## config.mk

```make
export PLATFORM = asap7
export DESIGN_NAME = mmss_timer_flat
export DESIGN_NICKNAME = d
export VERILOG_FILES = /design/src/rtl/mmss_timer_pkg.sv /design/src/rtl/mmss_timer_if.sv /design/src/rtl/mmss_timer_prescaler.sv /design/src/rtl/mmss_timer.sv /design/src/flat_wrapper.sv
export SDC_FILE = /design/constraint.sdc
export NUM_CORES = 1
export LEC_CHECK = 0
export BUFFER_PORTS_ARGS = -buffer_cell BUFx4_ASAP7_75t_R
export CAP_MARGIN = 20
export CORE_MARGIN = 1
export CORE_UTILIZATION = 39
export CORNER = BC
export DETAILED_ROUTE_END_ITERATION = 10
export GPL_TIMING_DRIVEN = 1
export HOLD_SLACK_MARGIN = 10.0
export PLACE_DENSITY = 0.58
export SETUP_SLACK_MARGIN = 50.0
export SLEW_MARGIN = 20
export SYNTH_ARGS = -nofsm -noshare
export SYNTH_HDL_FRONTEND = slang
export SYNTH_SLANG_ARGS = --single-unit
```

## constraint.sdc

```tcl
# times in ps, capacitances in fF
create_clock -name clk -period 450 [get_ports clk]
set_input_delay 67.5 -clock clk [delete_from_list [all_inputs] [get_ports clk]]
set_output_delay 67.5 -clock clk [all_outputs]
set_load 5 [all_outputs]
```

## src/rtl/mmss_timer_pkg.sv

```systemverilog
// Shared types and seven-segment helpers for the MM:SS timer.
package mmss_pkg;

    localparam logic [6:0] SEG_0     = 7'b1000000;
    localparam logic [6:0] SEG_1     = 7'b1111001;
    localparam logic [6:0] SEG_2     = 7'b0100100;
    localparam logic [6:0] SEG_3     = 7'b0110000;
    localparam logic [6:0] SEG_4     = 7'b0011001;
    localparam logic [6:0] SEG_5     = 7'b0010010;
    localparam logic [6:0] SEG_6     = 7'b0000010;
    localparam logic [6:0] SEG_7     = 7'b1111000;
    localparam logic [6:0] SEG_8     = 7'b0000000;
    localparam logic [6:0] SEG_9     = 7'b0010000;
    localparam logic [6:0] SEG_BLANK = 7'b1111111;

    typedef struct packed {
        logic [3:0] mt;
        logic [3:0] mu;
        logic [3:0] st;
        logic [3:0] su;
    } digits_t;

    function automatic logic [6:0] bcd_to_seg(input logic [3:0] d);
        case (d)
            4'd0:    return SEG_0;
            4'd1:    return SEG_1;
            4'd2:    return SEG_2;
            4'd3:    return SEG_3;
            4'd4:    return SEG_4;
            4'd5:    return SEG_5;
            4'd6:    return SEG_6;
            4'd7:    return SEG_7;
            4'd8:    return SEG_8;
            4'd9:    return SEG_9;
            default: return SEG_BLANK;
        endcase
    endfunction

    function automatic logic [6:0] min_val(input logic [3:0] tens, input logic [3:0] units);
        return 7'(tens) * 7'd10 + 7'(units);
    endfunction

endpackage

```

## src/rtl/mmss_timer_if.sv

```systemverilog
// Control and display bundle of the MM:SS timer.
interface mmss_timer_if;
    logic        run;
    logic        up_dn;
    logic        load;
    logic [15:0] load_bcd;
    logic [7:0]  hex3;
    logic [7:0]  hex2;
    logic [7:0]  hex1;
    logic [7:0]  hex0;
    logic        wrap;
    logic        done;
    logic        load_err;

    modport master (
        output run, up_dn, load, load_bcd,
        input  hex3, hex2, hex1, hex0, wrap, done, load_err
    );

    modport slave (
        input  run, up_dn, load, load_bcd,
        output hex3, hex2, hex1, hex0, wrap, done, load_err
    );
endinterface

```

## src/rtl/mmss_timer_prescaler.sv

```systemverilog
// Tick-enable prescaler: counts 0..DIV-1 while enabled, tick on the last count.
module mmss_prescaler #(
    parameter int DIV = 10
) (
    input  logic clk,
    input  logic rst_n,
    input  logic en,
    input  logic clr,
    output logic tick,
    output logic first_half
);
    localparam int W = (DIV > 1) ? $clog2(DIV) : 1;

    logic [W-1:0] cnt;

    assign tick       = en && (cnt == W'(DIV - 1));
    assign first_half = cnt < W'(DIV / 2);

    always_ff @(posedge clk) begin
        if (!rst_n)
            cnt <= '0;
        else if (clr)
            cnt <= '0;
        else if (en)
            cnt <= tick ? '0 : cnt + 1'b1;
    end
endmodule

```

## src/rtl/mmss_timer.sv

```systemverilog
// MM:SS up/down timer with BCD load, terminal pulses and registered 7-seg outputs.
module mmss_timer
    import mmss_pkg::*;
#(
    parameter int CLK_HZ   = 50000000,
    parameter int TICK_HZ  = 1,
    parameter int MAX_MIN  = 59,
    parameter int INIT_MIN = 58,
    parameter int INIT_SEC = 57
) (
    input logic        clk,
    input logic        rst_n,
    mmss_timer_if.slave bus
);
    localparam int DIV = CLK_HZ / TICK_HZ;
    localparam digits_t INIT_D = '{
        mt: 4'(INIT_MIN / 10), mu: 4'(INIT_MIN % 10),
        st: 4'(INIT_SEC / 10), su: 4'(INIT_SEC % 10)
    };

    digits_t dig, nxt, ld, disp;
    logic    tick, first_half, ld_ok;
    logic    wrap_n, done_n, err_n;
    logic    wrap_q, done_q, err_q;
    logic [7:0] hex3_q, hex2_q, hex1_q, hex0_q;

    // Any load request, good or bad, stalls the prescaler for that cycle.
    mmss_prescaler #(.DIV(DIV)) u_presc (
        .clk        (clk),
        .rst_n      (rst_n),
        .en         (bus.run && !bus.load),
        .clr        (bus.load && ld_ok),
        .tick       (tick),
        .first_half (first_half)
    );

    assign ld    = digits_t'(bus.load_bcd);
    assign ld_ok = (ld.mt <= 4'd9) && (ld.mu <= 4'd9) && (ld.st <= 4'd5) && (ld.su <= 4'd9)
                && (min_val(ld.mt, ld.mu) <= 7'(MAX_MIN));

    always_comb begin
        nxt    = dig;
        wrap_n = 1'b0;
        done_n = 1'b0;
        err_n  = 1'b0;
        if (bus.load) begin
            if (ld_ok) nxt = ld;
            else       err_n = 1'b1;
        end else if (tick) begin
            if (bus.up_dn) begin
                if (min_val(dig.mt, dig.mu) == 7'(MAX_MIN) && dig.st == 4'd5 && dig.su == 4'd9) begin
                    nxt    = '0;
                    wrap_n = 1'b1;
                end else if (dig.su != 4'd9) begin
                    nxt.su = dig.su + 4'd1;
                end else begin
                    nxt.su = 4'd0;
                    if (dig.st != 4'd5) nxt.st = dig.st + 4'd1;
                    else begin
                        nxt.st = 4'd0;
                        if (dig.mu != 4'd9) nxt.mu = dig.mu + 4'd1;
                        else begin
                            nxt.mu = 4'd0;
                            nxt.mt = dig.mt + 4'd1;
                        end
                    end
                end
            end else if (dig != '0) begin
                if (dig.su != 4'd0) nxt.su = dig.su - 4'd1;
                else begin
                    nxt.su = 4'd9;
                    if (dig.st != 4'd0) nxt.st = dig.st - 4'd1;
                    else begin
                        nxt.st = 4'd5;
                        if (dig.mu != 4'd0) nxt.mu = dig.mu - 4'd1;
                        else begin
                            nxt.mu = 4'd9;
                            nxt.mt = dig.mt - 4'd1;
                        end
                    end
                end
                done_n = (nxt == '0);
            end
        end
    end

    // Displays decode the value the digit registers are about to hold.
    assign disp = rst_n ? nxt : INIT_D;

    always_ff @(posedge clk) begin
        if (!rst_n) begin
            dig    <= INIT_D;
            wrap_q <= 1'b0;
            done_q <= 1'b0;
            err_q  <= 1'b0;
        end else begin
            dig    <= nxt;
            wrap_q <= wrap_n;
            done_q <= done_n;
            err_q  <= err_n;
        end
    end

    always_ff @(posedge clk) begin
        hex3_q <= {1'b1, bcd_to_seg(disp.mt)};
        hex2_q <= {(rst_n && bus.run) ? ~first_half : 1'b0, bcd_to_seg(disp.mu)};
        hex1_q <= {1'b1, bcd_to_seg(disp.st)};
        hex0_q <= {1'b1, bcd_to_seg(disp.su)};
    end

    assign bus.hex3     = hex3_q;
    assign bus.hex2     = hex2_q;
    assign bus.hex1     = hex1_q;
    assign bus.hex0     = hex0_q;
    assign bus.wrap     = wrap_q;
    assign bus.done     = done_q;
    assign bus.load_err = err_q;
endmodule
```

## src/flat_wrapper.sv

```systemverilog
// flat-port wrapper written by rule: the top's interface ports become plain ports
module mmss_timer_flat import mmss_pkg::*;
#(
    parameter int CLK_HZ   = 50000000,
    parameter int TICK_HZ  = 1,
    parameter int MAX_MIN  = 59,
    parameter int INIT_MIN = 58,
    parameter int INIT_SEC = 57
)
  (clk, rst_n, bus_run, bus_up_dn, bus_load, bus_load_bcd, bus_hex3, bus_hex2, bus_hex1, bus_hex0, bus_wrap, bus_done, bus_load_err);
  mmss_timer_if bus_i ();
  input logic clk;
  input logic rst_n;
  input wire logic [$bits(bus_i.run)-1:0] bus_run;
  input wire logic [$bits(bus_i.up_dn)-1:0] bus_up_dn;
  input wire logic [$bits(bus_i.load)-1:0] bus_load;
  input wire logic [$bits(bus_i.load_bcd)-1:0] bus_load_bcd;
  output wire logic [$bits(bus_i.hex3)-1:0] bus_hex3;
  output wire logic [$bits(bus_i.hex2)-1:0] bus_hex2;
  output wire logic [$bits(bus_i.hex1)-1:0] bus_hex1;
  output wire logic [$bits(bus_i.hex0)-1:0] bus_hex0;
  output wire logic [$bits(bus_i.wrap)-1:0] bus_wrap;
  output wire logic [$bits(bus_i.done)-1:0] bus_done;
  output wire logic [$bits(bus_i.load_err)-1:0] bus_load_err;
  assign bus_i.run = bus_run;
  assign bus_i.up_dn = bus_up_dn;
  assign bus_i.load = bus_load;
  assign bus_i.load_bcd = bus_load_bcd;
  assign bus_hex3 = bus_i.hex3;
  assign bus_hex2 = bus_i.hex2;
  assign bus_hex1 = bus_i.hex1;
  assign bus_hex0 = bus_i.hex0;
  assign bus_wrap = bus_i.wrap;
  assign bus_done = bus_i.done;
  assign bus_load_err = bus_i.load_err;
  mmss_timer #(.CLK_HZ(CLK_HZ), .TICK_HZ(TICK_HZ), .MAX_MIN(MAX_MIN), .INIT_MIN(INIT_MIN), .INIT_SEC(INIT_SEC)) u_core (.clk(clk), .rst_n(rst_n), .bus(bus_i));
endmodule
```

==> metrics.txt, run 1 <==
DR iter-0 viols=between 100 and 150; final hold vios=0; core area=about 180 um^2; Slew HR=approximately 65%; Synth Warn #=1; max-cap violation count=0; Tightest Pin Transition=between 100 and 150 ps; Adder-Cell Fraction of Synth Area=0.281%; global route overflow=0; PD cells=approximately 6800 nW/um^2; initial core utilization=roughly 40%; clock skew=roughly 3.4 ps; CTS Sinks=74; largest net degree at the start of global routing=24; Worst Path Max Fanout=8; clock tree buffer depth=2; Post-CTS Setup Repair Bufs=0; area share of and/or/nand/nor cells after synthesis=around a third; Final min period=366 ps; die area=245 um^2; CP Class=flip-flop to flip-flop; CTS tree=done; M2 WL=about 580 um; Placement Cell Area=~78 um^2; WL/cell=slightly above 2 um; CTS-repair resized insts=0; Fin Setup TNS=0 ps; CTS Hold Bufs=0; FFs w/ async S/R, synth=0%; worst skew pair latency=approximately 50 ps; Synth Register Bits=between 70 and 80; Pre-Repair DR Iteration Count=4; CP endpoint kind=flip-flop; Unique masters post-synth=40; RSZ-0062 raised after global routing=false; status=finished clean; Vias per Instance=between 7 and 8; port bufs=52; critical path required time=between 400 and 500 ps; number of setup violations in the final report=0; global-route wire length before repair=~2500 um; clock slew at reported path FFs=about 19 ps; main combinational cell family by area after synthesis=simple AND/OR/NAND/NOR gates; synthesized area=72.6 um^2; Compound-Gate Fraction of Synth Area=between 20 and 25%; Cell Rows=50; ANT cells=0; crit path launch type=flip-flop; Area Growth Syn to Fin=9.92%; CP arrival=about 410 ps; io pins=between 50 and 60; Die Ht=between 15 and 20 um; fmax=approximately 2.7 GHz; Routability Congestion=~0.60; Synth Flop Type=DFFHQNx1; count of final max-slew check failures=0; Final Util=43.5%; worst hold path type=input port to flip-flop; total wire length=about 1500 um; M3 Wirelength=between 700 and 800 um; HPWL after DPL=~1200 um; Die X=around 16 um; DRC viols=0; post-synthesis xor/xnor area fraction=under 10%; DR vias=~5.5k; post-route cell area=between 70 and 80 um^2; Tcrit/Tclk final=between 80% and 90%; Mapped Cells=about 610; # H-tree levels=3; CTS Buf Count=9; Post-DRT Antenna Nets=0; share of cells above drive strength 1=29.5%; LEAKAGE=around 53 nW; number of global-route vias before repair=5056; register area share after synthesis=29.7%; worst-case vdd ir drop=2200 uV; syn avg cell area=~0.12 um^2; total global-route track usage=between 7 and 8%; CTS root buffer=BUFx4; DR WL M4=about 130 um; Final Net Count=657
[state kept, by name, summed over array words and instances, names as in the netlist]
name and cells:
u_core.dig 16, u_core.bus.load_err 1, u_core.bus.hex0 7, u_core.bus.hex1 7, u_core.u_presc.cnt 26, u_core.bus.done 1, u_core.bus.hex3 7, u_core.bus.wrap 1
u_core.bus.hex2 8
[layout by cell type, fill, tap and decap left out, types with 2 or more instances in the layout]
master    instances
AND2x2           33
AND3x1           45
AND3x2            3
AND4x1           24
AND5x1           15
AO21x1           36
AO221x1           5
AO22x1            5
AO31x2            2
AO32x1            4
AOI211x1          6
AOI21x1          11
AOI221x1          4
BUFx3             2
BUFx4            61
BUFx4f            2
DFFHQNx1         74
INVx1            79
INVx3             2
NAND2x1          33
NAND3x1           5
NOR2x1           19
NOR3x1            6
OA211x2          15
OA21x2           24
OAI21x1          17
OR2x2            13
OR3x1            34
OR4x1            14
OR5x1             8
TIEHIx1           3
XNOR2x2          19
XOR2x2            6
[worst max-delay path, cell delays in order (launching register included)]
cell      delay [ps]
DFFHQNx1          48
OR3x1             27
OR5x1             45
OR3x1             31
OR3x1             23
OR4x2             40
OR4x1             45
OR4x1             51
XOR2x2            33
AND2x2            14
[final cells by class]
type	count	area [um^2]
clock buffer	12	1.59
clock inverter	4	0.365
fill	934	104
inverter	79	3.46
multi-input combinational	414	44.3
sequential	74	21.6
tap	100	2.92
tie	3	0.131
timing repair buffer	54	5.48
[power by group]
| part | switching [mW] | internal, mW |
|---|---|---|
| Combinational | 0.0468 | 0.0386 |
| Sequential | 0.00597 | 0.258 |
| Clock | 0.0967 | 0.0940 |
| Total | 0.149 | 0.391 |
[per-layer routing]
layer / part of all wire, % / track usage [%] / vias up
M3: 50 / 15.6 / 328
M4: 8.1 / 1.87 / 55
M5: 3.8 / 3.01 / 0
M6: 0 / 0 / 0
M7: 0 / 0 / -
M2: 38 / 17.3 / 2976
M1: - / - / 2188
[cells by family after synthesis]
logic type / Yosys count
AND/OR/NAND/NOR: 253
AO/OA/AOI/OAI: 134
buffers and inverters: 122
flip-flops: 74
XOR/XNOR: 26
adder cells (fa/ha/maj): 1
other: 1
[synth_stat cells (2+ instances only)]
cell / number / area, um^2
NAND3x1: 5 / 0.802
NAND2x1: 33 / 2.89
OR5x1: 8 / 0.933
AOI21x1: 11 / 1.28
OR2x2: 13 / 1.14
OA21x2: 24 / 2.45
NOR2x1: 19 / 1.66
AO221x1: 5 / 0.729
AO32x1: 4 / 0.467
OA211x2: 15 / 1.75
BUFx3: 2 / 0.175
BUFx2: 40 / 2.92
INVx1: 79 / 3.46
DFFHQNx1: 74 / 21.6
AOI211x1: 6 / 1.05
AND5x1: 15 / 1.75
OR4x1: 14 / 1.43
AO21x1: 36 / 3.15
AND3x2: 3 / 0.306
NOR3x1: 6 / 0.962
OAI21x1: 17 / 1.98
AO22x1: 5 / 0.656
AO31x2: 2 / 0.467
AOI221x1: 4 / 0.816
AND2x2: 33 / 2.89
OR3x1: 34 / 2.97
AND4x1: 24 / 2.45
XNOR2x2: 19 / 3.05
AND3x1: 45 / 3.94
XOR2x2: 6 / 0.962
[path summary, 6_finish.rpt]
kind         slack (ps)  cells past startpoint                     end                  start
max                  84                      9  u_core.u_presc.cnt[20]  u_core.u_presc.cnt[1]
min                  43                      3   u_core.u_presc.cnt[0]               bus_load
max reg2reg          84                      9  u_core.u_presc.cnt[20]  u_core.u_presc.cnt[1]
min reg2reg          47                      2   u_core.u_presc.cnt[4]  u_core.u_presc.cnt[4]
[per-stage QoR]
step | total power, mW | std cells | worst slack (ps) | hold slack (ps)
after CTS | 0.545 | 740 | 84.8 | 40.8
after floorplan | 0.339 | 613 | 50.9 | 45.3
final | 0.541 | 740 | 83.8 | 43.4
after detailed placement | 0.360 | 724 | 32.7 | 46.7
after global routing | 0.555 | 740 | 73.4 | 40.5
after global placement | 0.359 | 724 | 40.1 | 46.5
Note: power is estimated with default switching activity, not from simulation.
==> run 2: changes to the inputs <==
==> constraint.sdc (replaced) <==
# times in ps, capacitances in fF
create_clock -name clk -period 380 [get_ports clk]
set_input_delay 57 -clock clk [delete_from_list [all_inputs] [get_ports clk]]
set_output_delay 57 -clock clk [all_outputs]
set_load 5 [all_outputs]
==> metrics.txt, run 2 (same netlist as run 1, synthesis figures left out) <==
LEAKAGE=56.4 nW (+5.6%); worst-case vdd ir drop=2330 uV (+6.2%); RSZ-0062 raised after global routing=true; Die X=15.6 um (unchanged); io pins=56 (unchanged); Placement Cell Area=79.2 um^2 (+1.7%); Final Net Count=675 (+2.7%); fmax=~3.1 GHz; DR iter-0 viols=159 (+8.2%); max-cap violation count=0 (unchanged); Tcrit/Tclk final=between 80% and 90%; PD cells=8210 nW/um^2 (+21%); CTS root buffer=BUFx4; Worst Path Max Fanout=9 (+1); CTS tree=done; clock skew=4.49 ps (+1.11 ps); Slew HR=72.6% (+7.4 points); Place WS=4.20 ps (-28.5 ps); Cell Rows=50 (unchanged); FILL cells=949 (+1.6%); critical path required time=419 ps (-72 ps); Pre-Repair DR Iteration Count=4 (unchanged); CTS Buf Count=9 (unchanged); WHS Path Cells=3 (unchanged); DRC viols=0 (unchanged); Final Util=44.6% (+1.2 points); worst skew pair latency=50 ps (about the same); post-route setup slack=56.7 ps (-27.1 ps); global-route wire length before repair=2530 um (+2.4%); largest net degree at the start of global routing=24 (unchanged); clock slew at reported path FFs=19 ps (about the same); CP Class=input port to flip-flop; count of final max-slew check failures=0 (unchanged); clock tree buffer depth=2 (unchanged); initial core utilization=39.5% (unchanged); HPWL after DPL=1170 um (+1.3%); ANT cells=0 (unchanged); Fin Setup TNS=0 ps (unchanged); total global-route track usage=7.86% (+0.11 points); post-route cell area=82.0 um^2 (+2.7%); worst hold slack=33.4 ps (-10.1 ps); share of cells above drive strength 1=32.4% (+2.8 points); Vias per Instance=7.40 (-1.3%); commonest non-fill, non-tap cell in the layout=INVx1; WL/cell=2.06 um (-0.85%); total wire length=1560 um (+1.6%); most flop-heavy register=u_core.u_presc.cnt; CP arrival=363 ps (-45 ps); Final Power=0.673 mW (+25%); final hold vios=0 (unchanged); Die Ht=15.6 um (unchanged); Final min period=roughly 320 ps; Register-to-Register Path Depth=10 (+1); CTS Sinks=74 (unchanged); CP endpoint kind=flip-flop; # placed instances=737 (+1.8%); max reg flops=26 (unchanged); number of setup violations in the final report=0 (unchanged); crit path launch type=input port; core area=184 um^2 (unchanged); worst hold path type=input port to flip-flop; DR vias=5609 (+1.1%); number of global-route vias before repair=5213 (+3.1%); status=finished clean; global route overflow=0 (unchanged); port bufs=52 (unchanged); most frequent cells in the layout=INVx1 (78), DFFHQNx1 (73), BUFx4 (61); fin cells=758 (+2.4%); Area Growth Syn to Fin=12.9%; # H-tree levels=3 (unchanged); Post-DRT Antenna Nets=0 (unchanged); Routability Congestion=0.582 (-2.4%); die area=245 um^2 (unchanged); Tightest Pin Transition=87.5 ps (-23.5 ps)
run 2: power breakdown:
part | total, mW | leakage (nW) | switching (mW) | internal, mW
clock | 0.254 | 1.91 | 0.116 | 0.139
combinational | 0.106 | 42.9 | 0.0568 | 0.0491
sequential | 0.313 | 11.6 | 0.00679 | 0.306
total | 0.673 | 56.4 | 0.179 | 0.494
run 2: worst paths after layout:
path	start	endpoint	slack, ps
worst max register to register	u_core.u_presc.cnt[1]	u_core.bus.hex1[6]	57
worst max-delay path	bus_load_bcd[12]	u_core.bus.hex1[6]	57
worst min-delay path	bus_load	u_core.u_presc.cnt[0]	33
worst min register to register	u_core.u_presc.cnt[4]	u_core.u_presc.cnt[4]	48
run 2: layer usage:
layer / vias up / track usage (%) / wire, um
M5: 0 / 2.18 / 47
M3: 330 / 16.0 / 787
M7: - / 0 / 0
M4: 54 / 1.96 / 135
M6: 0 / 0 / 0
M1: 2224 / - / -
M2: 3001 / 18.0 / 592
run 2: repair_timing:
| item | 4_1_cts | 5_1_grt |
|---|---|---|
| setup buffers | 2 | 3 |
| pin swaps | 2 | 0 |
| endpoints found under the setup margin | 5 | 6 |
| resized for setup | 1 | 1 |
| hold buffers | 0 | 0 |
run 2: final cells by class:
type	instances	area (um^2)	area share (%)
Multi-Input combinational cell	414	44.5	54.3
Sequential cell	74	21.6	26.3
Timing Repair Buffer	72	7.12	8.68
Inverter	79	3.47	4.23
Tap cell	100	2.92	3.56
Clock buffer	13	1.94	2.37
Clock inverter	3	0.292	0.356
Tie cell	3	0.131	0.160
run 2: worst max-delay path: stages:
cell	delay, ps
BUFx4	20
AND2x4	16
FAx1	21
XNOR2x2	32
XNOR2x1	14
OR5x1	49
NAND3x1	23
BUFx3	22
AND3x1	19
OR4x1	14
OA211x2	33
OR2x2	19
AO32x1	17
==> run 3: changes to the inputs <==
--- a/config.mk
+++ b/config.mk
@@ -5,6 +5,7 @@
 export SDC_FILE = /design/constraint.sdc
 export NUM_CORES = 1
 export LEC_CHECK = 0
+export ABC_AREA = 1
 export BUFFER_PORTS_ARGS = -buffer_cell BUFx4_ASAP7_75t_R
 export CAP_MARGIN = 20
 export CORE_MARGIN = 1
==> metrics.txt, run 3 <==
# H-tree levels=3 (unchanged); LEAKAGE=62.3 nW (+10%); most used cell, CP=OAI21x1; most flop-heavy register=u_core.u_presc.cnt; most frequent cells in the layout=INVx1 (140), NAND2x1 (90), OAI21x1 (75); Final Power=0.741 mW (+10%); Crit path depth=13 (unchanged); share of cells above drive strength 1=23.4% (-9.0 points); global-route wire length before repair=2700 um (+7.0%); WL/cell=1.77 um (-14%); port bufs=52 (unchanged); die area=282 um^2 (+15%); max reg flops=26 (unchanged); RSZ-0062 raised after global routing=false; CTS root buffer=BUFx4; total global-route track usage=7.30% (-0.56 points); Final min period=315 ps (-8.35 ps); synthesized area=85.5 um^2 (+18%); Tightest Pin Transition=120 ps (+32.6 ps); count leader, synth=INVx1; PD cells=7810 nW/um^2 (-4.8%); Final Net Count=834 (+24%); syn avg cell area=0.111 um^2 (-6.3%); worst skew pair latency=51 ps (about the same); CP Class=flip-flop to flip-flop; status=finished clean; Crit. Startpoint=u_core.dig[0]; DRC viols=0 (unchanged); Register-to-Register Path Depth=13 (+3); clock tree buffer depth=2 (unchanged); Crit-path slowest cell=DFFHQNx1; CP bufs+invs=0 (-2); delay-heaviest family, CP=simple AND/OR/NAND/NOR gates; Reg-to-Reg End=u_core.bus.hex1[3]; Area Growth Syn to Fin=10.9%; global route overflow=0 (unchanged); commonest cells in the synthesized netlist=INVx1 (140), NAND2x1 (91), OAI21x1 (75); number of setup violations in the final report=0 (unchanged); Tcrit/Tclk final=82.9% (-2.2 points); DR vias=5999 (+7.0%); FILL cells=1141 (+20%); Synth Flop Type=DFFHQNx1; Yosys top cell by area=DFFHQNx1; max-cap violation count=0 (unchanged); Max stage delay on crit path=51 ps (+2 ps); Pre-Repair DR Iteration Count=4 (unchanged); Cell Rows=54 (+8.0%); Fin Setup TNS=0 ps (unchanged); Mapped Cells=768 (+26%); total wire length=1640 um (+4.7%); CTS Buf Count=9 (unchanged); CP arrival=354 ps (-8 ps); count of final max-slew check failures=0 (unchanged); register area share after synthesis=25.2% (-4.5 points); Vias per Instance=6.49 (-12%); clock slew at reported path FFs=23 ps (+4 ps); clock skew=4.95 ps (+0.464 ps); FFs w/ async S/R, synth=0% (unchanged); CTS tree=done; worst hold path type=input port to flip-flop; critical path required time=419 ps (about the same); crit path cell chain=NAND2x1, NOR2x2, NAND2x2, NOR2x1, NAND2x1, OAI21x1, OAI21x1, NAND2x1, NAND2x1, OAI21x1, OAI21x1, NOR2x1, OAI21x1; commonest non-fill, non-tap cell in the layout=INVx1; Synth Register Bits=74 (unchanged); Synth Warn #=1 (unchanged); DR iter-0 viols=110 (-31%); number of global-route vias before repair=5864 (+12%); Die X=16.8 um (+7.4%); Hold Crit Start=rst_n; core area=215 um^2 (+17%); crit path launch type=flip-flop; final hold vios=0 (unchanged); Post-DRT Antenna Nets=0 (unchanged); CTS Sinks=74 (unchanged); largest net degree at the start of global routing=21 (-13%); worst-case vdd ir drop=3460 uV (+48%); worst setup path endpoint=u_core.bus.hex1[3]; CP endpoint kind=flip-flop; Slew HR=62.4% (-10 points); r2r setup slk=65 ps (+8 ps); fmax=3.18 GHz (+2.7%); ANT cells=0 (unchanged); Die Ht=16.8 um (+7.4%); Critical R2R Launch=u_core.dig[0]; top-area cell type share of the netlist area=25.2% (-4.5 points); io pins=56 (unchanged); Worst Path Max Fanout=7 (-2); Routability Congestion=0.565 (-3.0%); Unique masters post-synth=37 (-7.5%); initial core utilization=39.8% (+0.25 points); synth top area cells=DFFHQNx1 (25%), OAI21x1 (10%), NAND2x1 (9.3%), AOI21x1 (7.6%), NOR2x1 (7.5%); HPWL after DPL=1330 um (+13%)
[run 3: where the power goes]
part	total, mW	switching [mW]	internal (mW)
Clock	0.291	0.122	0.169
Combinational	0.137	0.0843	0.0528
Sequential	0.313	0.00652	0.306
[run 3: metal layers]
metal	share of wire, %	vias up	routed length, um	GRT usage (%)
M7	0	-	0	0
M6	0	0	0	0
M5	2.6	0	42	1.77
M4	5.6	51	92	1.95
M3	53	199	861	15.9
M2	39	3235	640	15.6
M1	-	2514	-	-
[run 3: cells by family after synthesis]
kind of cell	Yosys count	share of synthesized area, %
and+or+nand+nor	296	33.7
AOI/OAI and AO/OA	195	25.5
buffers and inverters	180	11.3
DFF	74	25.2
xor gates and xnor gates	21	4.04
adders and majority gates	1	0.239
other	1	0.0512
[run 3: repair_timing]
item | 4_1_cts | 5_1_grt
hold buffers | 0 | 0
setup endpoints to repair | 0 | 15
setup buffers | 0 | 2
gates resized for setup | 0 | 5
[run 3: how the worst min path moves through the flow]
stage | end | depth (start not counted) | slack [ps]
finish | u_core.bus.hex2[7] | 2 | 34
global route | u_core.bus.hex2[7] | 2 | 31
floorplan | u_core.u_presc.cnt[22] | 1 | 40
detailed placement | u_core.u_presc.cnt[22] | 1 | 41
global placement | u_core.u_presc.cnt[22] | 1 | 41
CTS | u_core.bus.hex2[7] | 2 | 33
[run 3: stage by stage]
stage	util, %	hold WS (ps)	instances	area, um^2	worst slack, ps
after floorplan	-	39.6	770	85.7	50.8
after global placement	42.8	40.7	907	91.9	47.6
after detailed placement	42.8	41.2	907	91.9	42.7
after CTS	44.0	32.9	923	94.6	55.3
after global routing	44.1	31.0	925	94.9	52.0
final	44.1	34.1	925	94.9	65.1
[run 3: area by class of cell]
type / instances / area, um^2 / share of cell area (%)
Inverter: 151 / 6.81 / 7.18
Clock buffer: 12 / 2.23 / 2.35
Tap cell: 108 / 3.15 / 3.32
Clock inverter: 4 / 0.394 / 0.415
Tie cell: 3 / 0.131 / 0.138
Sequential cell: 74 / 21.6 / 22.8
Multi-Input combinational cell: 513 / 54.4 / 57.3
Timing Repair Buffer: 60 / 6.12 / 6.46
